This run uses the IHP SG13G2 PDK with a modified .lib file. The gates' delay, capacitance and power values were changed, so the results differ from those of the original IHP SG13G2. The other PDK files (.lef, .gds, wire RC) are unchanged.

<file path="src/rtl/vga_pkg.sv">
// Shared types and constants for the VGA output stage: fade states, level and colour widths.
// Latency: none (declarations only); no backpressure.
package vga_pkg;

    localparam int LEVEL_MAX = 16;
    localparam int LEVEL_W   = 5;
    localparam int COLOR_W   = 4;

    typedef enum logic [1:0] {
        FADE_IN  = 2'd0,
        STEADY   = 2'd1,
        FADE_OUT = 2'd2,
        DARK     = 2'd3
    } fade_state_t;

    // Level 16 is unity gain: c*16 >> 4 == c. Bit 8 saturates to full scale.
    function automatic logic [COLOR_W-1:0] scale_color(
        input logic [COLOR_W-1:0] c,
        input logic [LEVEL_W-1:0] lvl
    );
        logic [COLOR_W+LEVEL_W-1:0] p;
        p = {{LEVEL_W{1'b0}}, c} * {{COLOR_W{1'b0}}, lvl};
        return p[COLOR_W+LEVEL_W-1] ? {COLOR_W{1'b1}} : COLOR_W'(p >> COLOR_W);
    endfunction

endpackage

</file>
<file path="src/rtl/sync_delay_line.sv">
// Registered shift line with synchronous reset; every stage is exposed on taps.
// Latency: DEPTH cycles to taps[DEPTH-1]; no backpressure, shifts every cycle.
module sync_delay_line #(
    parameter int               WIDTH     = 1,
    parameter int               DEPTH     = 2,
    parameter logic [WIDTH-1:0] RESET_VAL = '0
) (
    input  logic                         clk,
    input  logic                         rst,
    input  logic [WIDTH-1:0]             din,
    output logic [DEPTH-1:0][WIDTH-1:0]  taps
);

    logic [DEPTH-1:0][WIDTH-1:0] line_q;
    logic [DEPTH-1:0][WIDTH-1:0] line_d;

    always_comb begin
        line_d    = line_q;
        line_d[0] = din;
        for (int i = 1; i < DEPTH; i++) begin
            line_d[i] = line_q[i-1];
        end
    end

    always_ff @(posedge clk) begin
        if (rst) begin
            line_q <= {DEPTH{RESET_VAL}};
        end else begin
            line_q <= line_d;
        end
    end

    assign taps = line_q;

endmodule

</file>
<file path="src/rtl/vga_output_stage.sv">
// Final pixel stage: frame-paced brightness fade, blanking, and sync delayed to match colour.
// Latency: rgb 2 cycles, sync COLOR_LATENCY+2 cycles; no backpressure, one pixel per clock.
module vga_output_stage
    import vga_pkg::*;
#(
    parameter int   COLOR_LATENCY = 0,
    parameter int   FADE_FRAMES   = 4,
    parameter logic SYNC_IDLE     = 1'b1
) (
    input  logic                clk,
    input  logic                rst,
    input  logic                hsync_i,
    input  logic                vsync_i,
    input  logic                visible_i,
    input  logic [31:0]         frame_i,
    input  logic [COLOR_W-1:0]  r_i,
    input  logic [COLOR_W-1:0]  g_i,
    input  logic [COLOR_W-1:0]  b_i,
    input  logic                fade_out_i,
    input  logic                fade_in_i,
    output logic                hsync,
    output logic                vsync,
    output logic [COLOR_W-1:0]  r,
    output logic [COLOR_W-1:0]  g,
    output logic [COLOR_W-1:0]  b,
    output logic [LEVEL_W-1:0]  level
);

    localparam int                  DEPTH     = COLOR_LATENCY + 2;
    localparam int                  STEP_W    = (FADE_FRAMES > 1) ? $clog2(FADE_FRAMES) : 1;
    localparam logic [STEP_W-1:0]   STEP_LAST = STEP_W'(FADE_FRAMES - 1);
    localparam logic [LEVEL_W-1:0]  LVL_MAX   = LEVEL_W'(LEVEL_MAX);
    localparam logic [2:0]          LINE_RST  = {SYNC_IDLE, SYNC_IDLE, 1'b0};

    logic [31:0]        frame_prev_q, frame_prev_d;
    fade_state_t        state_q, state_d;
    logic [LEVEL_W-1:0] level_q, level_d;
    logic [STEP_W-1:0]  step_q, step_d;
    logic               tick;

    logic [COLOR_W-1:0] r_s1_q, g_s1_q, b_s1_q;
    logic [COLOR_W-1:0] r_s1_d, g_s1_d, b_s1_d;
    logic [COLOR_W-1:0] r_q, g_q, b_q;
    logic [COLOR_W-1:0] r_d, g_d, b_d;

    logic [DEPTH-1:0][2:0] taps;
    logic                  vis_dly;
    logic                  unused_taps;

    assign tick = (frame_i != frame_prev_q) && !rst;

    // Pulses take priority over a tick in the same cycle, so that tick is dropped.
    always_comb begin
        frame_prev_d = frame_i;
        state_d      = state_q;
        level_d      = level_q;
        step_d       = step_q;
        if (fade_in_i) begin
            state_d = FADE_IN;
            level_d = '0;
            step_d  = '0;
        end else if (fade_out_i && (state_q != DARK)) begin
            state_d = FADE_OUT;
            step_d  = '0;
        end else begin
            case (state_q)
                FADE_IN: begin
                    if (level_q >= LVL_MAX) begin
                        state_d = STEADY;
                    end else if (tick) begin
                        if (step_q == STEP_LAST) begin
                            step_d  = '0;
                            level_d = level_q + 1'b1;
                            if (level_d == LVL_MAX) state_d = STEADY;
                        end else begin
                            step_d = step_q + 1'b1;
                        end
                    end
                end
                FADE_OUT: begin
                    if (level_q == '0) begin
                        state_d = DARK;
                    end else if (tick) begin
                        if (step_q == STEP_LAST) begin
                            step_d  = '0;
                            level_d = level_q - 1'b1;
                            if (level_d == '0) state_d = DARK;
                        end else begin
                            step_d = step_q + 1'b1;
                        end
                    end
                end
                default: begin
                    state_d = state_q;
                end
            endcase
        end
    end

    // Scale with the level that applies after this edge so a frame's first pixel gets its level.
    assign vis_dly     = taps[COLOR_LATENCY][0];
    assign unused_taps = ^taps;

    always_comb begin
        r_s1_d = scale_color(r_i, level_d);
        g_s1_d = scale_color(g_i, level_d);
        b_s1_d = scale_color(b_i, level_d);
        r_d    = vis_dly ? r_s1_q : '0;
        g_d    = vis_dly ? g_s1_q : '0;
        b_d    = vis_dly ? b_s1_q : '0;
    end

    always_ff @(posedge clk) begin
        if (rst) begin
            state_q <= FADE_IN;
            level_q <= '0;
            step_q  <= '0;
            r_s1_q  <= '0;
            g_s1_q  <= '0;
            b_s1_q  <= '0;
            r_q     <= '0;
            g_q     <= '0;
            b_q     <= '0;
        end else begin
            state_q <= state_d;
            level_q <= level_d;
            step_q  <= step_d;
            r_s1_q  <= r_s1_d;
            g_s1_q  <= g_s1_d;
            b_s1_q  <= b_s1_d;
            r_q     <= r_d;
            g_q     <= g_d;
            b_q     <= b_d;
        end
        frame_prev_q <= frame_prev_d;
    end

    sync_delay_line #(
        .WIDTH     (3),
        .DEPTH     (DEPTH),
        .RESET_VAL (LINE_RST)
    ) u_sync_line (
        .clk  (clk),
        .rst  (rst),
        .din  ({hsync_i, vsync_i, visible_i}),
        .taps (taps)
    );

    assign hsync = taps[DEPTH-1][2];
    assign vsync = taps[DEPTH-1][1];
    assign r     = r_q;
    assign g     = g_q;
    assign b     = b_q;
    assign level = level_q;

endmodule

</file>
<file path="config.mk">
export PLATFORM = ihp-sg13g2
export DESIGN_NAME = vga_output_stage
export DESIGN_NICKNAME = d
export VERILOG_FILES = /design/src/rtl/vga_pkg.sv /design/src/rtl/sync_delay_line.sv /design/src/rtl/vga_output_stage.sv
export SDC_FILE = /design/constraint.sdc
export NUM_CORES = 1
export LEC_CHECK = 0
export BUFFER_PORTS_ARGS = -buffer_cell sg13g2_buf_4
export CORE_MARGIN = 35
export CORE_UTILIZATION = 28
export CTS_CLUSTER_DIAMETER = 40
export CTS_CLUSTER_SIZE = 8
export DETAILED_ROUTE_END_ITERATION = 6
export HOLD_SLACK_MARGIN = 0.12
export LIB_FILES = /design/modified/sg13g2_stdcell_typ_1p20V_25C.lib
export MAX_ROUTING_LAYER = Metal4
export PLACE_DENSITY = 0.53
export SLEW_MARGIN = 10
export SYNTH_ARGS = -nofsm -noshare
export SYNTH_HDL_FRONTEND = slang
export SYNTH_SLANG_ARGS = --single-unit
</file>
<file path="constraint.sdc">
create_clock -name clk -period 2.41 [get_ports clk]
set_input_delay 0.241 -clock clk [delete_from_list [all_inputs] [get_ports clk]]
set_output_delay 0.241 -clock clk [all_outputs]
set_load 0.005 [all_outputs]
</file>
<file path="ihp-sg13g2_excerpts/config.mk">
# Some lines of ihp-sg13g2/config.mk
# The design's config.mk overrides what is set with ?=.
export DONT_USE_CELLS += \
sg13g2_lgcp_1 \
sg13g2_sighold \
sg13g2_slgcp_1 \
sg13g2_dfrbp_2
export IO_PLACER_V ?= Metal2
export IO_PLACER_H ?= Metal3
export CORE_MARGIN ?= 17.5
export PLACE_DENSITY ?= 0.65
export MIN_ROUTING_LAYER    ?= Metal2
export MAX_ROUTING_LAYER    ?= Metal5
</file>
<file path="ihp-sg13g2_excerpts/tech.lef">
# Some lines of ihp-sg13g2/lef/sg13g2_tech.lef
LAYER Metal1
  TYPE ROUTING ;
  DIRECTION HORIZONTAL ;
  PITCH 0.42 ;
  WIDTH 0.16 ;
END Metal1
LAYER Metal2
  TYPE ROUTING ;
  DIRECTION VERTICAL ;
  PITCH 0.48 ;
  WIDTH 0.20 ;
END Metal2
LAYER Metal3
  TYPE ROUTING ;
  DIRECTION HORIZONTAL ;
  PITCH 0.42 ;
  WIDTH 0.20 ;
END Metal3
LAYER Metal4
  TYPE ROUTING ;
  DIRECTION VERTICAL ;
  PITCH 0.48 ;
  WIDTH 0.20 ;
END Metal4
LAYER Metal5
  TYPE ROUTING ;
  DIRECTION HORIZONTAL ;
  PITCH 0.42 ;
  WIDTH 0.20 ;
END Metal5
# Some lines of ihp-sg13g2/lef/sg13g2_stdcell.lef
SITE CoreSite
  CLASS CORE ;
  SIZE 0.48 BY 3.78 ;
END CoreSite
</file>
<file path="ihp-sg13g2_excerpts/setRC.tcl">
# Some lines of ihp-sg13g2/setRC.tcl
# Resistance in kohm and capacitance in pF, per um of wire. Final timing uses extracted values instead.
set_layer_rc -layer Metal2 -resistance 2.53519E-03 -capacitance 1.69121E-04
set_layer_rc -layer Metal3 -resistance 1.54329E-03 -capacitance 1.82832E-04
set_layer_rc -layer Metal4 -resistance 6.31424E-04 -capacitance 1.66454E-04
set_layer_rc -layer Metal5 -resistance 6.84051E-04 -capacitance 8.57431E-05
set_wire_rc -signal -resistance 2.07259E-03 -capacitance 1.73072E-04
set_wire_rc -clock -resistance 2.48603E-03 -capacitance 1.44812E-04
</file>
<file path="ihp-sg13g2_excerpts/modified/cells.lib">
/* modified .lib: these are not the original PDK's values */
/* An excerpt, not the whole library; the values are the modified ones that the flow read. Cells:
   for some kinds of gate, the type with the most total area after synthesis (run 1). It also covers
   part of the worst setup path after layout (run 1). Delay tables are given for some arcs of that
   path, cut to the rows and columns near its slews and loads. Of an arc's conditions, only those
   that set its delay on the path are kept. Further tables are examples, with their first few index
   points only. Everything else is left out. */
/* /design/modified/sg13g2_stdcell_typ_1p20V_25C.lib (modified) */
library (sg13g2_stdcell_typ_1p20V_25C) {
  delay_model : table_lookup;
  capacitive_load_unit (1,pf);
  leakage_power_unit : "1pW";
  time_unit : "1ns";
  voltage_unit : "1V";
  nom_voltage : 1.2;
  power_lut_template (POWER_7x7ds1) {
    variable_1 : input_transition_time;
    variable_2 : total_output_net_capacitance;
  }
  lu_table_template (TIMING_DELAY_7x7ds1) {
    variable_1 : input_net_transition;
    variable_2 : total_output_net_capacitance;
  }
  power_lut_template (passive_POWER_7x1ds1) {
    variable_1 : input_transition_time;
  }
  cell (sg13g2_a21oi_1) {
    area : 9.072;
    cell_leakage_power : 157.978;
    pin (Y) {
      direction : "output";
      function : "!((A1*A2)+B1)";
    }
    pin (A1) {
      direction : "input";
      capacitance : 0.00328517;
      rise_capacitance : 0.00325465;
      fall_capacitance : 0.00331569;
    }
    pin (A2) {
      direction : "input";
      capacitance : 0.00332394;
      rise_capacitance : 0.00337444;
      fall_capacitance : 0.00327344;
    }
    pin (B1) {
      direction : "input";
      capacitance : 0.00313734;
      rise_capacitance : 0.00321419;
      fall_capacitance : 0.00306049;
    }
  }
  cell (sg13g2_a221oi_1) {
    area : 14.5152;
    pin (Y) {
      direction : "output";
      function : "!((A1*A2)+(B1*B2)+C1)";
      timing () {
        related_pin : "A2";
        timing_sense : negative_unate;
        timing_type : combinational;
        when : "(A1 * B1 * !B2 * !C1)";
        cell_rise (TIMING_DELAY_7x7ds1) {
          index_1 ("0.0186, 0.0966");
          index_2 ("0.001, 0.0234");
          values ( \
            "0.0948968, 0.254623", \
            "0.11911, 0.279842" \
          );
        }
      }
    }
    pin (A1) {
      direction : "input";
      capacitance : 0.00323354;
      rise_capacitance : 0.00320596;
      fall_capacitance : 0.00326112;
    }
    pin (A2) {
      direction : "input";
      capacitance : 0.00327269;
      rise_capacitance : 0.00332533;
      fall_capacitance : 0.00322007;
    }
    pin (B1) {
      direction : "input";
      capacitance : 0.00318774;
      rise_capacitance : 0.00317867;
      fall_capacitance : 0.00319681;
    }
    pin (B2) {
      direction : "input";
      capacitance : 0.00329244;
      rise_capacitance : 0.00336292;
      fall_capacitance : 0.00322197;
    }
    pin (C1) {
      direction : "input";
      capacitance : 0.00311293;
      rise_capacitance : 0.00319737;
      fall_capacitance : 0.00302849;
    }
  }
  cell (sg13g2_and2_1) {
    area : 9.072;
    cell_leakage_power : 136.234;
    pin (X) {
      direction : "output";
      function : "(A*B)";
    }
    pin (A) {
      direction : "input";
      capacitance : 0.00233916;
      rise_capacitance : 0.00234082;
      fall_capacitance : 0.00233748;
    }
    pin (B) {
      direction : "input";
      capacitance : 0.00233323;
      rise_capacitance : 0.00238234;
      fall_capacitance : 0.00228412;
    }
  }
  cell (sg13g2_and3_1) {
    area : 12.7008;
    pin (X) {
      direction : "output";
      function : "(A*B*C)";
      timing () {
        related_pin : "B";
        timing_sense : positive_unate;
        timing_type : combinational;
        cell_fall (TIMING_DELAY_7x7ds1) {
          index_1 ("0.0186, 0.0966");
          index_2 ("0.001, 0.0234, 0.039");
          values ( \
            "0.0584354, 0.109737, 0.141113", \
            "0.0912232, 0.143457, 0.174861" \
          );
        }
      }
    }
    pin (A) {
      direction : "input";
      capacitance : 0.00233286;
      rise_capacitance : 0.00232631;
      fall_capacitance : 0.0023394;
    }
    pin (B) {
      direction : "input";
      capacitance : 0.00231326;
      rise_capacitance : 0.00235201;
      fall_capacitance : 0.00227451;
    }
    pin (C) {
      direction : "input";
      capacitance : 0.00232068;
      rise_capacitance : 0.00237048;
      fall_capacitance : 0.00227088;
    }
  }
  cell (sg13g2_buf_1) {
    area : 7.2576;
    cell_leakage_power : 138.999;
    pin (X) {
      direction : "output";
      function : "A";
    }
    pin (A) {
      direction : "input";
      capacitance : 0.00303294;
      rise_capacitance : 0.00307226;
      fall_capacitance : 0.00299363;
    }
  }
  cell (sg13g2_buf_2) {
    area : 9.072;
    pin (X) {
      direction : "output";
      function : "A";
      timing () {
        related_pin : "A";
        timing_sense : positive_unate;
        timing_type : combinational;
        cell_fall (TIMING_DELAY_7x7ds1) {
          index_1 ("0.0186, 0.0966, 0.174");
          index_2 ("0.001, 0.0468");
          values ( \
            "0.0641001, 0.128696", \
            "0.102195, 0.168156", \
            "0.127241, 0.195202" \
          );
        }
      }
    }
    pin (A) {
      direction : "input";
      capacitance : 0.00350981;
      rise_capacitance : 0.00356842;
      fall_capacitance : 0.0034512;
    }
  }
  cell (sg13g2_dfrbpq_1) {
    area : 48.9888;
    cell_leakage_power : 408.413;
    pin (Q) {
      direction : "output";
      function : "IQ";
      timing () {
        related_pin : "CLK";
        timing_sense : non_unate;
        timing_type : rising_edge;
        cell_rise (TIMING_DELAY_7x7ds1) {
          index_1 ("0.0186, 0.0966");
          index_2 ("0.001, 0.0234");
          values ( \
            "0.178196, 0.252574", \
            "0.221027, 0.29606" \
          );
        }
      }
    }
    pin (CLK) {
      direction : "input";
      capacitance : 0.00335131;
      rise_capacitance : 0.00359291;
      fall_capacitance : 0.00306944;
      internal_power () {
        rise_power (passive_POWER_7x1ds1) {
          index_1 ("0.0186, 0.0966");
          values ( \
            "0.0131457, 0.012686" \
          );
        }
      }
    }
    pin (D) {
      direction : "input";
      capacitance : 0.00171774;
      rise_capacitance : 0.00170553;
      fall_capacitance : 0.00172996;
    }
    pin (RESET_B) {
      direction : "input";
      capacitance : 0.00615486;
      rise_capacitance : 0.00616687;
      fall_capacitance : 0.00614484;
    }
    ff (IQ,IQN) {
      clear : "RESET_B'";
      clocked_on : "CLK";
      next_state : "D";
    }
  }
  cell (sg13g2_inv_1) {
    area : 5.4432;
    cell_leakage_power : 44.7323;
    pin (Y) {
      direction : "output";
      function : "!(A)";
      timing () {
        related_pin : "A";
        timing_sense : negative_unate;
        timing_type : combinational;
        cell_rise (TIMING_DELAY_7x7ds1) {
          index_1 ("0.0186, 0.0966");
          index_2 ("0.001, 0.0234, 0.039");
          values ( \
            "0.0199478, 0.08235, 0.124293", \
            "0.0386384, 0.123558, 0.167172" \
          );
        }
      }
    }
    pin (A) {
      direction : "input";
      capacitance : 0.00384238;
      rise_capacitance : 0.00391173;
      fall_capacitance : 0.00377305;
    }
  }
  cell (sg13g2_mux2_1) {
    area : 18.144;
    cell_leakage_power : 229.095;
    pin (X) {
      direction : "output";
      function : "(!S*A0)+(S*A1)";
    }
    pin (A0) {
      direction : "input";
      capacitance : 0.00316983;
      rise_capacitance : 0.00321823;
      fall_capacitance : 0.00312141;
    }
    pin (A1) {
      direction : "input";
      capacitance : 0.00328846;
      rise_capacitance : 0.00333667;
      fall_capacitance : 0.00324024;
    }
    pin (S) {
      direction : "input";
      capacitance : 0.00575735;
      rise_capacitance : 0.00581011;
      fall_capacitance : 0.00570459;
    }
  }
  cell (sg13g2_mux2_2) {
    area : 19.9584;
    pin (X) {
      direction : "output";
      function : "(!S*A0)+(S*A1)";
      timing () {
        related_pin : "S";
        timing_sense : positive_unate;
        timing_type : combinational;
        when : "(!A0 * A1)";
        cell_fall (TIMING_DELAY_7x7ds1) {
          index_1 ("0.0186, 0.0966, 0.174");
          index_2 ("0.001, 0.0468");
          values ( \
            "0.13324, 0.214341", \
            "0.165603, 0.246698", \
            "0.190531, 0.27271" \
          );
        }
      }
      timing () {
        related_pin : "S";
        timing_sense : negative_unate;
        timing_type : combinational;
        when : "(A0 * !A1)";
        cell_fall (TIMING_DELAY_7x7ds1) {
          index_1 ("0.0186, 0.0966, 0.174");
          index_2 ("0.001, 0.0468");
          values ( \
            "0.164759, 0.245711", \
            "0.199117, 0.280328", \
            "0.221063, 0.302074" \
          );
        }
      }
    }
    pin (A0) {
      direction : "input";
      capacitance : 0.00316017;
      rise_capacitance : 0.00320517;
      fall_capacitance : 0.00311516;
    }
    pin (A1) {
      direction : "input";
      capacitance : 0.00327781;
      rise_capacitance : 0.00332296;
      fall_capacitance : 0.00323265;
    }
    pin (S) {
      direction : "input";
      capacitance : 0.00574809;
      rise_capacitance : 0.005801;
      fall_capacitance : 0.00569515;
    }
  }
  cell (sg13g2_nand2_1) {
    area : 7.2576;
    cell_leakage_power : 59.3093;
    pin (Y) {
      direction : "output";
      function : "!(A*B)";
    }
    pin (A) {
      direction : "input";
      capacitance : 0.00282821;
      rise_capacitance : 0.00286909;
      fall_capacitance : 0.00278734;
    }
    pin (B) {
      direction : "input";
      capacitance : 0.00291856;
      rise_capacitance : 0.00303411;
      fall_capacitance : 0.002803;
    }
  }
  cell (sg13g2_nand4_1) {
    area : 10.8864;
    pin (Y) {
      direction : "output";
      function : "!(A*B*C*D)";
      timing () {
        related_pin : "C";
        timing_sense : negative_unate;
        timing_type : combinational;
        cell_fall (TIMING_DELAY_7x7ds1) {
          index_1 ("0.0186, 0.0966, 0.174");
          index_2 ("0.001, 0.0234, 0.039");
          values ( \
            "0.0673112, 0.218547, 0.322678", \
            "0.089114, 0.244037, 0.348522", \
            "0.104349, 0.266195, 0.37127" \
          );
        }
      }
    }
    pin (A) {
      direction : "input";
      capacitance : 0.00281361;
      rise_capacitance : 0.00284442;
      fall_capacitance : 0.00278279;
    }
    pin (B) {
      direction : "input";
      capacitance : 0.00295013;
      rise_capacitance : 0.00304484;
      fall_capacitance : 0.00285542;
    }
    pin (C) {
      direction : "input";
      capacitance : 0.00296849;
      rise_capacitance : 0.00307565;
      fall_capacitance : 0.00286133;
    }
    pin (D) {
      direction : "input";
      capacitance : 0.00293935;
      rise_capacitance : 0.00305884;
      fall_capacitance : 0.00281987;
    }
  }
  cell (sg13g2_nor2_1) {
    area : 7.2576;
    cell_leakage_power : 96.1913;
    pin (Y) {
      direction : "output";
      function : "!(A+B)";
    }
    pin (A) {
      direction : "input";
      capacitance : 0.0026758;
      rise_capacitance : 0.00265072;
      fall_capacitance : 0.00270088;
    }
    pin (B) {
      direction : "input";
      capacitance : 0.00256877;
      rise_capacitance : 0.00263364;
      fall_capacitance : 0.0025039;
    }
  }
  cell (sg13g2_nor4_2) {
    area : 21.7728;
    pin (Y) {
      direction : "output";
      function : "!(A+B+C+D)";
      timing () {
        related_pin : "C";
        timing_sense : negative_unate;
        timing_type : combinational;
        cell_rise (TIMING_DELAY_7x7ds1) {
          index_1 ("0.0186, 0.0966");
          index_2 ("0.001, 0.0468");
          values ( \
            "0.127171, 0.509443", \
            "0.160079, 0.545754" \
          );
        }
      }
    }
    pin (A) {
      direction : "input";
      capacitance : 0.00506781;
      rise_capacitance : 0.00500927;
      fall_capacitance : 0.00512635;
    }
    pin (B) {
      direction : "input";
      capacitance : 0.0050311;
      rise_capacitance : 0.00501583;
      fall_capacitance : 0.00504636;
    }
    pin (C) {
      direction : "input";
      capacitance : 0.00499141;
      rise_capacitance : 0.00501613;
      fall_capacitance : 0.00496669;
    }
    pin (D) {
      direction : "input";
      capacitance : 0.00486989;
      rise_capacitance : 0.00503244;
      fall_capacitance : 0.00470735;
    }
  }
  cell (sg13g2_o21ai_1) {
    area : 9.072;
    cell_leakage_power : 187.427;
    pin (Y) {
      direction : "output";
      function : "!((A1+A2)*B1)";
      timing () {
        related_pin : "A2";
        timing_sense : negative_unate;
        timing_type : combinational;
        cell_rise (TIMING_DELAY_7x7ds1) {
          index_1 ("0.0186, 0.0966");
          index_2 ("0.001, 0.0234");
          values ( \
            "0.0637473, 0.235837", \
            "0.0958082, 0.274671" \
          );
        }
      }
      internal_power () {
        related_pin : "B1";
        rise_power (POWER_7x7ds1) {
          index_1 ("0.0186, 0.0966");
          index_2 ("0.001, 0.0234, 0.039");
          values ( \
            "0.00201958, 0.00263202, 0.00262293", \
            "0.00183669, 0.00235055, 0.00239703" \
          );
        }
      }
    }
    pin (A1) {
      direction : "input";
      capacitance : 0.00323669;
      rise_capacitance : 0.00332561;
      fall_capacitance : 0.00314776;
    }
    pin (A2) {
      direction : "input";
      capacitance : 0.00320698;
      rise_capacitance : 0.00338644;
      fall_capacitance : 0.00302751;
    }
    pin (B1) {
      direction : "input";
      capacitance : 0.00308124;
      rise_capacitance : 0.00316764;
      fall_capacitance : 0.00299485;
    }
  }
  cell (sg13g2_or4_1) {
    area : 14.5152;
    cell_leakage_power : 167.547;
    pin (X) {
      direction : "output";
      function : "(A+B+C+D)";
      timing () {
        related_pin : "A";
        timing_sense : positive_unate;
        timing_type : combinational;
        cell_rise (TIMING_DELAY_7x7ds1) {
          index_1 ("0.0186, 0.0966");
          index_2 ("0.001, 0.0234");
          values ( \
            "0.0682255, 0.138563", \
            "0.111736, 0.181919" \
          );
        }
      }
    }
    pin (A) {
      direction : "input";
      capacitance : 0.00253609;
      rise_capacitance : 0.002549;
      fall_capacitance : 0.00252319;
    }
    pin (B) {
      direction : "input";
      capacitance : 0.00244721;
      rise_capacitance : 0.00248161;
      fall_capacitance : 0.00241282;
    }
    pin (C) {
      direction : "input";
      capacitance : 0.0024151;
      rise_capacitance : 0.00246506;
      fall_capacitance : 0.00236515;
    }
    pin (D) {
      direction : "input";
      capacitance : 0.00233464;
      rise_capacitance : 0.00243684;
      fall_capacitance : 0.00223245;
    }
  }
  cell (sg13g2_tiehi) {
    area : 7.2576;
    cell_leakage_power : 72.5826;
    pin (L_HI) {
      direction : "output";
      function : "1";
    }
  }
  cell (sg13g2_xnor2_1) {
    area : 14.5152;
    cell_leakage_power : 303.837;
    pin (Y) {
      direction : "output";
      function : "!(A^B)";
      timing () {
        related_pin : "B";
        timing_sense : positive_unate;
        timing_type : combinational;
        when : "A";
        cell_rise (TIMING_DELAY_7x7ds1) {
          index_1 ("0.0186, 0.0966");
          index_2 ("0.001, 0.0234");
          values ( \
            "0.0585418, 0.116011", \
            "0.0862847, 0.145049" \
          );
        }
      }
      internal_power () {
        related_pin : "B";
        rise_power (POWER_7x7ds1) {
          index_1 ("0.0186, 0.0966");
          index_2 ("0.001, 0.0234");
          values ( \
            "0.00564781, 0.00562434", \
            "0.0054084, 0.00552034" \
          );
        }
      }
    }
    pin (A) {
      direction : "input";
      capacitance : 0.00562179;
      rise_capacitance : 0.00565498;
      fall_capacitance : 0.0055886;
    }
    pin (B) {
      direction : "input";
      capacitance : 0.00508831;
      rise_capacitance : 0.00510961;
      fall_capacitance : 0.00506701;
    }
  }
}
</file>
# results with the modified .lib
Word-level counts from Yosys, hierarchy flattened
Cells that the tools add are included.
- $mul: 3
- reduce and logical (&&, ||, !) cells: 14
- equal/unequal tests: 19
- magnitude comparators: 1
- bitwise operators: 1
- muxes and demuxes: 27
- $add $sub $neg: 3
- operators by type and width (operator ; number):
    5-bit 2-to-1 mux ; 8
    32-bit inequality test ; 1
    4-bit by 5-bit multiplier with 9-bit output ; 3
    2-bit 2-to-1 mux ; 13
    4-bit inequality test (second input constant) ; 6
    3-bit inequality test (second input constant) ; 6
    7-bit AND reduction ; 2
    4-bit 2-to-1 mux ; 3
    5-bit zero test ; 2
    5-bit case mux with 2 select lines ; 1
    2-bit case mux with 2 select lines ; 2
    2-bit inequality test (second input constant) ; 3
    5-bit by 1-bit adder with 5-bit output (second input constant) ; 1
    5-bit == test (second input constant) ; 1
    5-bit >= comparator (second input constant) ; 1
    5-bit by 1-bit subtractor with 5-bit output (second input constant) ; 1
    2-bit == test (second input constant) ; 2
    2-bit OR reduction ; 2
    3-bit AND reduction ; 1
    3-bit nonzero test ; 1
    3-bit OR reduction ; 1
    2-bit by 1-bit adder with 2-bit output (second input constant) ; 1
    1-bit logical AND ; 2
    2-bit zero test ; 1
    3 further kinds ; 3
- bits in registers: 71

Longest topological paths before layout
Gate-level depths: netlist (run 1).
- depth in word-level cells: 9
- mapped depth: 18
- mapped depth without buffers: 13

By module
A second synthesis (run 1) with hierarchy kept.
- cell total of the unflattened synthesis: 613
- area total of the unflattened synthesis: 9150.8 um2
- modules (own cells, without submodules) (module ; cells each ; area an instance (um2) ; sequential area each (um2) ; times used):
    vga_output_stage ; 600 ; 8795.2 ; 3184.3 ; 1
    sync_delay_line ; 13 ; 355.6 ; 293.9 ; 1

Least setup slack after synthesis (run 1)
No wires, ideal clock.
- kind: input to register
- start: input port frame_i[29]
- end: register b_s1_q[2]
- required time: 2.268 ns
- stages: 14
- data arrival time: 2.274 ns
- path slack: -0.007 ns
- setup time: 0.142 ns
- path through: xnor2_1 -> nand4_1 -> nor4_2 -> a21o_1 -> buf_8 -> mux2_2 -> nor3_2 -> o21ai_1 -> mux2_2 -> xor2_1 -> o21ai_1 -> o21ai_1 -> mux2_1 -> nand3b_1
- cells in the longest elaborated chain, start to end: 9
- elaborated cells between the ends (all ways): 11
- those cells by class: mul: 1; eq/ne: 1; mux: 8; reduce/logical: 1
- RTL lines (what ; line ; RTL):
    from (decl) ; vga_output_stage.sv:15 ; input logic [31:0] frame_i,
    32-bit inequality test * ; vga_output_stage.sv:50 ; assign tick = (frame_i != frame_prev_q) && !rst;
    1-bit logical AND * ; vga_output_stage.sv:50 ;
    5-bit 2-to-1 mux (on tied branches) ; vga_output_stage.sv:83, vga_output_stage.sv:70 ;
    5-bit 2-to-1 mux (on tied branches) ; vga_output_stage.sv:81, vga_output_stage.sv:68 ;
    5-bit case mux with 2 select lines * ; vga_output_stage.sv:66 ; case (state_q)
    5-bit 2-to-1 mux * ; vga_output_stage.sv:62 ; end else if (fade_out_i && (state_q != DARK)) begin
    5-bit 2-to-1 mux * ; vga_output_stage.sv:58 ; if (fade_in_i) begin
    4-bit by 5-bit multiplier with 9-bit output * ; vga_pkg.sv:22 ; p = {{LEVEL_W{1'b0}}, c} * {{COLOR_W{1'b0}}, lvl};
    4-bit 2-to-1 mux * ; vga_pkg.sv:23 ; return p[COLOR_W+LEVEL_W-1] ? {COLOR_W{1'b1}} : COLOR_W'(p >> COLOR_W);
    to (signal assigned) ; vga_output_stage.sv:130 ; b_s1_q <= b_s1_d;
    to (decl) ; vga_output_stage.sv:41 ; logic [COLOR_W-1:0] r_s1_q, g_s1_q, b_s1_q;
Every way passes the cells marked *; elsewhere a longest branch is shown, timed or not.
A chain may end at the register's enable or synchronous reset.

Final worst setup path (run 1)
- start: register frame_prev_q[19]
- end: register g_s1_q[2]
- cells in the longest elaborated chain, start to end: 9
- elaborated cells between the ends (all ways): 11
- those cells by class: mul: 1; eq/ne: 1; mux: 8; reduce/logical: 1
- RTL lines (what ; line ; RTL):
    from (decl) ; vga_output_stage.sv:35 ; logic [31:0] frame_prev_q, frame_prev_d;
    from (signal assigned) ; vga_output_stage.sv:135 ; frame_prev_q <= frame_prev_d;
    32-bit inequality test * ; vga_output_stage.sv:50 ;
    1-bit logical AND * ; vga_output_stage.sv:50 ;
    5-bit 2-to-1 mux (on tied branches) ; vga_output_stage.sv:83, vga_output_stage.sv:70 ;
    5-bit 2-to-1 mux (on tied branches) ; vga_output_stage.sv:81, vga_output_stage.sv:68 ;
    5-bit case mux with 2 select lines * ; vga_output_stage.sv:66 ;
    5-bit 2-to-1 mux * ; vga_output_stage.sv:62 ;
    5-bit 2-to-1 mux * ; vga_output_stage.sv:58 ;
    4-bit by 5-bit multiplier with 9-bit output * ; vga_pkg.sv:22 ;
    4-bit 2-to-1 mux * ; vga_pkg.sv:23 ;
    to (signal assigned) ; vga_output_stage.sv:129 ; g_s1_q <= g_s1_d;
    to (decl) ; vga_output_stage.sv:41 ;
Marked as above.

The excerpt's cells in the synthesized netlist (run 1)
- cells by type (library cell ; number ; total area (um2)):
    dfrbpq_1 ; 70 ; 3429.2
    xnor2_1 ; 64 ; 929.0
    o21ai_1 ; 58 ; 526.2
    a21oi_1 ; 46 ; 417.3
    nand2_1 ; 49 ; 355.6
    nor2_1 ; 46 ; 333.8
    a221oi_1 ; 19 ; 275.8
    and2_1 ; 30 ; 272.2
    mux2_1 ; 14 ; 254.0
    nand4_1 ; 18 ; 196.0
    buf_1 ; 24 ; 174.2
    buf_2 ; 15 ; 136.1
    or4_1 ; 8 ; 116.1
    inv_1 ; 20 ; 108.9
    nor4_2 ; 5 ; 108.9
    mux2_2 ; 5 ; 99.8
    and3_1 ; 2 ; 25.4
    tiehi ; 1 ; 7.3
    other types (17) ; 153 ; 1692.3
    total ; 647 ; 9457.9

Cell delays on the worst setup path of the routed design (run 1)
With extracted wires. A load is pins plus wire; the timer also models wire resistance, so a delay can differ from the table's value at that load.
- kind: register to register
- clock arrival at the launching flip-flop: 0.3628 ns
- arcs (library cell ; pins ; edges ; wire delay to the input (ns) ; slew at the input (ns) ; output load (pF) ; cell delay (ns)):
    dfrbpq_1 ; CLK to Q ; rise to rise ; 0.0000 ; 0.0324 ; 0.0068 ; 0.2050
    xnor2_1 ; B to Y ; rise to rise ; 0.0001 ; 0.0433 ; 0.0050 ; 0.0776
    nand4_1 ; C to Y ; rise to fall ; 0.0000 ; 0.0624 ; 0.0160 ; 0.1819
    buf_1 ; A to X ; fall to fall ; 0.0003 ; 0.1738 ; 0.0060 ; 0.1243
    nor4_2 ; C to Y ; fall to rise ; 0.0000 ; 0.0348 ; 0.0185 ; 0.2806
    a21oi_2 ; A2 to Y ; rise to fall ; 0.0002 ; 0.3092 ; 0.0322 ; 0.1653
    buf_1 ; A to X ; fall to fall ; 0.0010 ; 0.1258 ; 0.0098 ; 0.1211
    mux2_2 ; S to X ; fall to fall ; 0.0001 ; 0.0437 ; 0.0199 ; 0.1769
    o21ai_1 ; A2 to Y ; fall to rise ; 0.0003 ; 0.0625 ; 0.0119 ; 0.1675
    mux2_2 ; S to X ; rise to fall ; 0.0001 ; 0.1639 ; 0.0173 ; 0.2470
    o21ai_1 ; A2 to Y ; fall to rise ; 0.0000 ; 0.0583 ; 0.0049 ; 0.1109
    a221oi_1 ; B1 to Y ; rise to fall ; 0.0000 ; 0.0956 ; 0.0047 ; 0.0753
    buf_2 ; A to X ; fall to fall ; 0.0000 ; 0.0647 ; 0.0301 ; 0.1278
    buf_8 ; A to X ; fall to fall ; 0.0006 ; 0.0617 ; 0.0185 ; 0.0942
    a221oi_1 ; A2 to Y ; fall to rise ; 0.0001 ; 0.0249 ; 0.0052 ; 0.1269
    o21ai_1 ; A2 to Y ; rise to fall ; 0.0001 ; 0.1062 ; 0.0034 ; 0.0828
    a21o_1 ; B1 to X ; fall to fall ; 0.0000 ; 0.0525 ; 0.0031 ; 0.0883
    and3_1 ; B to X ; fall to fall ; 0.0000 ; 0.0223 ; 0.0032 ; 0.0650
- data arrival time: 2.8844 ns
- required time: 2.6474 ns
- path slack: -0.2370 ns

# results with the modified .lib
==> out/results.tsv, run 1 <==
metric	value	unit
status	complete, but fails checks	
failing checks	max-fanout violations, negative setup slack	
die area	0.0644	mm²
H-Tree Depth	4	
total CTS buffers	17	
Synth top cells by count	dfrbpq_1 (70), xnor2_1 (64), o21ai_1 (58)	
CTS root buf	buf_8	
Metal3 GRT Util	0.0760	
post-layout minimum cycle time	2.65	ns
main flop type after synthesis	dfrbpq_1	
final hold vios	0	
R2R Path Start	frame_prev_q[19]	
clock buffer depth	2	
Routed WL per cell	23.7	µm
Reg-to-Reg End	g_s1_q[2]	
Die Height	254	µm
die width	254	µm
TNS Setup	-2.09	ns
Pleak	1550	nW
CORE AREA	0.0326	mm²
Layout Skew	0.00452	ns
PD cells	281	mW/mm²
Synth cell types	35	
hold_sp	fade_out_i	
vias in the first global route	5651	
Row Count	47	
worst slew pin tran	0.333	ns
GR peak layer	Metal2	
crit path launch type	register	
syn avg cell area	14.6	µm²
clk slew on worst S/H paths	0.03	ns
Final WS setup	-0.237	ns
first-pass iteration count of the detailed router	4	
# diodes	0	
Hold Path Sink	state_q[1]	
first-pass GRT wire length	37.0	mm
Hold Path Stages	4	
total wire length	23.8	mm
Place WS	-0.360	ns
synthesized instance count	647	
endpoints failing setup	12	
fillcell total	2093	
antenna violations before repair	0	
Syn. warnings	1	
First DRT Iteration DRCs	216	
DRT antenna net count	0	
Area growth syn-to-layout	44.9	%
Nets	1047	
Worst slew margin	0.867	
GPL Wtd Cong	0.607	
CP arrival	2.88	ns
final non-filler cell total	1004	
Layout Utilization	0.421	
Post-Place Cells	923	
dpl hpwl	19.0	mm
Port Buffer Count	69	
# DRC	0	
period utilization	1.10	
RSZ-0062 raised after global routing	true	
grt Metal4 use	0	
Tapcell Cnt	0	
Synth top area share	0.363	
Max VDD drop	19.6	mV
cell with the most instances after synthesis	dfrbpq_1	
Post-Syn Area	0.00946	mm²
worst-skew pair later-pin latency	0.37	ns
pin count of the biggest net entering global routing	17	
R2R depth	17	
share of cells above drive strength 1	0.172	
fmax	378	MHz
Initial Util	0.290	
worst reg2reg setup slack	-0.24	ns
vias post-DR	5438	
HP Class	in2reg	
flops & latches, synth	70	
grt total ovfl	0	
max_cap viols	0	
post-synth top area cell	dfrbpq_1	
top post-synthesis cells by area	dfrbpq_1 (36%), xnor2_1 (9.8%), o21ai_1 (5.6%)	
fin. max-slew vios	0	
Seq/Total Area, Yosys	0.363	
number of vias per cell	5.42	
Boundary Pins	70	
Register Area	0.00343	mm²
Sink Count	70	
Total GRT Usage	0.0682	
multi-input logic area	0.00559	mm²
Setup Crit Path Kind	reg2reg	
worst path required time	2.65	ns
Metal2 Track Usage GR	0.127	
Worst setup EP type	register	
Crit Path Max Fanout	5	
max-fanout violation count	1	
TritonCTS clock tree	done	
-- critical path, stage by stage, from the launching register on --
cell and delay, ns:
dfrbpq_1 0.20, xnor2_1 0.08, nand4_1 0.18, buf_1 0.12
nor4_2 0.28, a21oi_2 0.17, buf_1 0.12, mux2_2 0.18
o21ai_1 0.17, mux2_2 0.25, o21ai_1 0.11, a221oi_1 0.08
buf_2 0.13, buf_8 0.09, a221oi_1 0.13, o21ai_1 0.08
a21o_1 0.09, and3_1 0.06
-- state kept, by name, summed over array words and instances (netlist names) --
register	flops
r_s1_q	4
frame_prev_q	32
g_s1_q	4
step_q	2
state_q	2
u_sync_line.taps	5
b	4
level	5
r	4
b_s1_q	4
g	4
-- cell families (layout without fill, tap and decap cells) --
family          count (synthesis)  count (layout)  share of synthesized area
compound gates                161             161                      0.178
xor+xnor                       73              73                      0.112
buf+inv                        65             353                     0.0545
flops                          70              70                      0.363
mux                            19              19                     0.0374
other cells                     1              70                   0.000767
simple gates                  258             258                      0.255
-- metal layers --
metal   up-vias  share of wire  wire, µm
Metal5        -              0         0
Metal4        0          0.023       535
Metal3      103           0.43     10100
Metal2     2365           0.55     13100
Metal1     2970              -         -
-- cells in the final DEF (no fill, tap or decap), types with 14 or more instances in the layout --
| master | count |
|---|---|
| a21o_1 | 19 |
| a21oi_1 | 40 |
| a221oi_1 | 19 |
| a22oi_1 | 14 |
| and2_1 | 30 |
| buf_1 | 168 |
| buf_16 | 16 |
| buf_2 | 31 |
| buf_4 | 76 |
| dfrbpq_1 | 69 |
| dlygate4sd3_1 | 35 |
| inv_1 | 20 |
| nand2_1 | 49 |
| nand3_1 | 27 |
| nand4_1 | 18 |
| nor2_1 | 41 |
| nor2b_1 | 15 |
| o21ai_1 | 58 |
| tiehi | 70 |
| xnor2_1 | 64 |
-- power by group --
group,total (mW),switching [mW],internal [mW]
clock,1.76,0.529,1.23
combinational,0.215,0.0986,0.116
sequential,1.89,0.00797,1.88
total,3.86,0.636,3.22
-- how the worst max path moves through the flow --
| stage | from | endpoint | slack (ns) | cells past startpoint |
|---|---|---|---|---|
| floorplan | frame_i[15] | b_s1_q[2] | -0.0002 | 14 |
| detailed placement | frame_i[15] | g_s1_q[2] | -0.36 | 16 |
| finish | frame_prev_q[19] | g_s1_q[2] | -0.24 | 17 |
| global placement | frame_i[15] | g_s1_q[2] | -0.32 | 16 |
| global route | frame_prev_q[20] | g_s1_q[2] | -0.43 | 17 |
| CTS | frame_prev_q[22] | b_s1_q[2] | -0.16 | 15 |
-- stage by stage --
stage          power, mW  hold slack [ns]  instance area [µm²]
3_5_place_dp        2.08            0.266                12000
5_1_grt             3.97            0.142                13700
6_report            3.86            0.162                13700
4_1_cts             3.90            0.135                13500
2_1_floorplan       1.98            0.264                 9960
3_3_place_gp        2.08            0.266                12000
-- layout make-up --
type                       instances  share of cell area
multi-input combinational        511               0.408
sequential                        70               0.250
timing repair buffer             306               0.235
clock buffer                      27              0.0613
tie                               70              0.0371
inverter                          20             0.00794
-- what timing repair did --
| item | in CTS | in global routing |
|---|---|---|
| setup endpoints to repair | 12 | 12 |
| endpoints found under the hold margin | 35 | 0 |
| hold buffers | 35 | 0 |
| pin swaps | 23 | 24 |
| setup buffers | 8 | 13 |
| gates resized for setup | 17 | 13 |
Note: power is estimated with default switching activity, not from simulation.
==> run 2, diff against run 1 <==
--- a/config.mk
+++ b/config.mk
@@ -5,6 +5,7 @@
 export SDC_FILE = /design/constraint.sdc
 export NUM_CORES = 1
 export LEC_CHECK = 0
+export ABC_AREA = 1
 export BUFFER_PORTS_ARGS = -buffer_cell sg13g2_buf_4
 export CORE_MARGIN = 35
 export CORE_UTILIZATION = 28
@@ -15,7 +16,9 @@
 export LIB_FILES = /design/modified/sg13g2_stdcell_typ_1p20V_25C.lib
 export MAX_ROUTING_LAYER = Metal4
 export PLACE_DENSITY = 0.53
+export REMOVE_ABC_BUFFERS = 1
 export SLEW_MARGIN = 10
 export SYNTH_ARGS = -nofsm -noshare
 export SYNTH_HDL_FRONTEND = slang
+export SYNTH_HIERARCHICAL = 1
 export SYNTH_SLANG_ARGS = --single-unit
# results with the modified .lib
==> out/results.tsv, run 2 <==
metric	value	unit
fmax	415	MHz
R2R Path Start	frame_prev_q[19]	
RSZ-0062 raised after global routing	true	
HP Class	in2reg	
post-placement cell area	0.0104	mm²
Post-Syn Area	0.00846	mm²
CP Buf/Inv Count	5	
GR peak layer	Metal2	
First DRT Iteration DRCs	104	
vias in the first global route	4635	
max_cap viols	0	
post-layout minimum cycle time	2.41	ns
H-Tree Depth	4	
first-pass GRT wire length	27.5	mm
vias post-DR	4403	
syn avg cell area	12.8	µm²
GPL Wtd Cong	0.640	
Worst setup EP type	register	
Nets	964	
Port Buffer Count	69	
Max VDD drop	14.8	mV
Area growth syn-to-layout	41.5	%
share of cells above drive strength 1	0.190	
first-pass iteration count of the detailed router	4	
Crit path top cell by count	nand2_2	
status	complete, but fails checks	
R2R depth	22	
DRT antenna net count	0	
total CTS buffers	17	
# DRC	0	
PD cells	316	mW/mm²
number of vias per cell	4.78	
grt Metal4 use	0	
crit path launch type	input port	
worst path required time	2.62	ns
failing checks	max-fanout violations	
worst reg2reg setup slack	0.08	ns
antenna violations before repair	0	
final non-filler cell total	921	
Worst slew margin	0.904	
Syn. warnings	4	
Die Height	244	µm
Total GRT Usage	0.0559	
endpoints failing setup	0	
fillcell total	1913	
most common cell after layout, fill and taps aside	nand2_1	
Sink Count	70	
grt total ovfl	0	
TritonCTS clock tree	done	
worst-skew pair later-pin latency	0.36	ns
pin count of the biggest net entering global routing	17	
CP arrival	2.62	ns
hold_sp	fade_in_i	
fin. max-slew vios	0	
Hold Path Sink	state_q[0]	
Crit Path Max Fanout	6	
most frequent cells in the layout	nand2_1 (188), inv_1 (91), dfrbpq_1 (70), tiehi (70), buf_1 (69)	
crit-path max cell delay	0.39	ns
Layout Utilization	0.405	
period utilization	0.999	
Post-Place Cells	851	
worst slew pin tran	0.240	ns
Metal2 Track Usage GR	0.0943	
max-fanout violation count	1	
clock buffer depth	2	
die area	0.0595	mm²
total wire length	17.8	mm
Initial Util	0.286	
CORE AREA	0.0296	mm²
dpl hpwl	14.4	mm
Layout Skew	0.00585	ns
Boundary Pins	70	
die width	244	µm
final hold vios	0	
synthesized instance count	660	
CTS root buf	buf_8	
Hold Path Stages	4	
Biggest register	frame_prev_q	
clk slew on worst S/H paths	0.03	ns
# diodes	0	
Setup Crit Path Kind	in2reg	
TNS Setup	0	ns
Row Count	45	
Metal3 GRT Util	0.0698	
Routed WL per cell	19.3	µm
Reg-to-Reg End	r_s1_q[2]	
Tapcell Cnt	0	
Pleak	1430	nW
number of flip-flops in the largest register	32	
slowest cell on the critical path	dlygate4sd3_1	
delay-heaviest family, CP	simple AND/OR/NAND/NOR gates	
post-route cell area	0.0120	mm²
run 2: cell type report:
type / instances / area (µm²) / area share
Sequential cell: 70 / 3430 / 0.286
Multi-Input combinational cell: 482 / 4530 / 0.379
Clock buffer: 27 / 840 / 0.0702
Timing Repair Buffer: 174 / 2110 / 0.176
Tie cell: 70 / 508 / 0.0424
Inverter: 98 / 550 / 0.0459
run 2: worst register-to-register path, stage delays in order, from the launching register on:
cell      delay (ns)
dfrbpq_1        0.21
xnor2_1         0.08
nand2_1         0.06
nor2_1          0.13
nand2_2         0.07
nor2_2          0.14
nand2_2         0.07
nand3_1         0.08
inv_2           0.07
nand3_1         0.05
nor2b_2         0.15
o21ai_1         0.12
a21oi_2         0.17
buf_8           0.14
nand3_1         0.08
inv_1           0.05
nor2_2          0.05
xnor2_1         0.09
nand2b_1        0.05
and2_2          0.10
a21oi_2         0.05
nor2_2          0.12
a21oi_1         0.07
run 2: power by group:
| part | internal, mW | total, mW | switching, mW |
|---|---|---|---|
| Sequential | 1.88 | 1.89 | 0.00759 |
| Clock | 1.22 | 1.72 | 0.495 |
| Combinational | 0.0993 | 0.176 | 0.0769 |
run 2: what timing repair did:
item	in CTS	in global routing
setup buffers	0	14
setup endpoints to repair	0	12
hold buffers	37	0
endpoints found under the hold margin	37	0
resized for setup	0	39
run 2: routing by layer:
layer	routed length (µm)	vias to the layer above
Metal5	0	-
Metal4	130	0
Metal3	8320	23
Metal2	9350	1823
Metal1	-	2557
run 2: worst max path at each step:
| stage | startpoint | depth (start not counted) | slack (ns) | to |
|---|---|---|---|---|
| CTS | frame_i[18] | 32 | 0.008 | g_s1_q[2] |
| floorplan | frame_i[17] | 27 | 0.40 | b_s1_q[2] |
| finish | frame_i[0] | 28 | 0.002 | r_s1_q[2] |
| global placement | frame_i[24] | 31 | -0.06 | g_s1_q[2] |
| global route | frame_i[0] | 28 | -0.20 | r_s1_q[3] |
| detailed placement | frame_i[24] | 31 | -0.08 | g_s1_q[2] |
run 2: metrics by stage:
| stage | power, mW | hold WS [ns] | setup slack (ns) |
|---|---|---|---|
| CTS | 3.82 | 0.230 | 0.00762 |
| floorplan | 1.96 | 0.266 | 0.401 |
| global route | 3.90 | 0.250 | -0.197 |
| detailed placement | 2.04 | 0.268 | -0.0810 |
| global placement | 2.04 | 0.269 | -0.0599 |
| finish | 3.78 | 0.236 | 0.00203 |
==> run 3, diff against run 2 <==
--- a/config.mk
+++ b/config.mk
@@ -6,7 +6,8 @@
 export NUM_CORES = 1
 export LEC_CHECK = 0
 export ABC_AREA = 1
-export BUFFER_PORTS_ARGS = -buffer_cell sg13g2_buf_4
+export BUFFER_PORTS_ARGS = -buffer_cell sg13g2_buf_1
+export CORE_ASPECT_RATIO = 1.5
 export CORE_MARGIN = 35
 export CORE_UTILIZATION = 28
 export CTS_CLUSTER_DIAMETER = 40
# results with the modified .lib
==> out/results.tsv, run 3 (synthesized netlist as in run 2, its figures left out) <==
metric	value	unit
total wire length	17.5	mm
sw frac	0.155	
CTS root buf	buf_8	
period utilization	0.950	
TNS Setup	0	ns
clock power share	0.459	
multi-input logic area	0.00447	mm²
clock buffer depth	2	
die width	212	µm
clk slew on worst S/H paths	0.03	ns
final hold vios	0	
die area	0.0600	mm²
Reg power frac	0.501	
grt total ovfl	0	
Worst slew margin	0.890	
CP arrival	2.52	ns
Port Buffer Count	69	
first-pass GRT wire length	28.2	mm
Setup Crit Path Kind	reg2reg	
H-Tree Depth	4	
final non-filler cell total	927	
DRT Metal2 WL	10.5	mm
RSZ-0062 raised after global routing	true	
Worst setup EP type	register	
Crit path top cell by count	nand2_1	
most frequent cells in the layout	nand2_1 (197), buf_1 (136), inv_1 (93), dfrbpq_1 (70), tiehi (70)	
Total Power	3.76	mW
GPL Wtd Cong	0.610	
most common cell after layout, fill and taps aside	nand2_1	
number of flip-flops in the largest register	32	
fin. max-slew vios	0	
post-placement cell area	0.00988	mm²
Die Height	283	µm
DRT antenna net count	0	
Initial Util	0.288	
Metal3 Wirelength	6.87	mm
max_cap viols	0	
Area growth syn-to-layout	36.3	%
internal cell power	3.18	mW
Register Area	0.00343	mm²
worst reg2reg setup slack	0.12	ns
CORE AREA	0.0294	mm²
endpoints failing setup	0	
Max VDD drop	12.5	mV
HP Class	in2reg	
status	complete, but fails checks	
vias post-DR	4382	
total CTS buffers	17	
Metal4 wire len	170	µm
dpl hpwl	14.3	mm
# diodes	0	
fmax	437	MHz
number of vias per cell	4.73	
share of cells above drive strength 1	0.106	
Sink Count	70	
fillcell total	1975	
TritonCTS clock tree	done	
worst slew pin tran	0.276	ns
Final WS setup	0.121	ns
Row Count	55	
Routed WL per cell	18.9	µm
worst-skew pair later-pin latency	0.37	ns
pin count of the biggest net entering global routing	17	
Crit Path Max Fanout	6	
Post-Place Cells	851	
vias in the first global route	4562	
Layout Skew	0.0206	ns
# DRC	0	
Total GRT Usage	0.0564	
post-layout minimum cycle time	2.29	ns
Biggest register	frame_prev_q	
PD cells	326	mW/mm²
failing checks	max-fanout violations	
worst path required time	2.64	ns
crit-path max cell delay	0.21	ns
Pleak	1420	nW
antenna violations before repair	1	
NetSw	0.582	mW
Place WS	-0.115	ns
post-route cell area	0.0115	mm²
Tapcell Cnt	0	
Comb power frac	0.041	
crit path launch type	register	
max-fanout violation count	1	
Nets	970	
first-pass iteration count of the detailed router	4	
First DRT Iteration DRCs	128	
Boundary Pins	70	
slowest cell on the critical path	dfrbpq_1	
==> run 3: cell count changes in the layout (fill, tap and decap cells not counted), moves of 9 or more <==
cell	before	now
buf_1	69	136
buf_4	61	1
nand2_1	188	197
nand2_2	40	31
==> run 3: power groups by stage <==
stage	Sequential, mW	Clock, mW	Combinational [mW]
final	1.89	1.73	0.153
after global routing	1.88	1.83	0.173
after CTS	1.88	1.77	0.151
after detailed placement	1.90	0	0.112
after global placement	1.90	0	0.110
after floorplan	1.90	0	0.0557
==> run 3: area by class of cell <==
class                      count  share of cell area
sequential                    70               0.297
multi-input combinational    482               0.388
inverter                      98              0.0473
clock buffer                  27              0.0728
tie                           70              0.0440
timing repair buffer         180               0.151
==> run 3: worst max-delay path, delay by kind of cell (launching register included) <==
family                    cells  cell delay, ns
buffers and inverters         6            0.40
xor gates and xnor gates      1            0.08
DFF                           1            0.21
AOI/OAI and AO/OA             3            0.28
and+or+nand+nor              21            1.19
==> run 3: per-stage QoR <==
stage	util	hold slack, ns
after detailed placement	0.335	0.268
final	0.392	0.233
after global placement	0.335	0.269
after CTS	0.384	0.227
after global routing	0.392	0.231
after floorplan	-	0.266
==> run 3: repair_timing <==
item / CTS / global route
hold buffers: 36 / 0
endpoints found under the hold margin: 36 / 0
endpoints found under the setup margin: 3 / 12
pin swaps: 2 / 17
setup buffers: 0 / 13
gates resized for setup: 2 / 21
==> run 3: path summary, 6_finish.rpt <==
kind	start	end	cells past startpoint
hold reg to reg	r_s1_q[1]	r[1]	2
hold / removal	rst	step_q[1]	6
setup / recovery	frame_prev_q[12]	g_s1_q[2]	31
setup reg to reg	frame_prev_q[12]	g_s1_q[2]	31
==> run 3: layer usage <==
layer	GRT usage	vias to the layer above	share of wire
Metal1	-	2570	-
Metal2	0.110	1778	0.60
Metal3	0.0589	34	0.39
Metal4	0	0	0.0097
Metal5	-	-	0
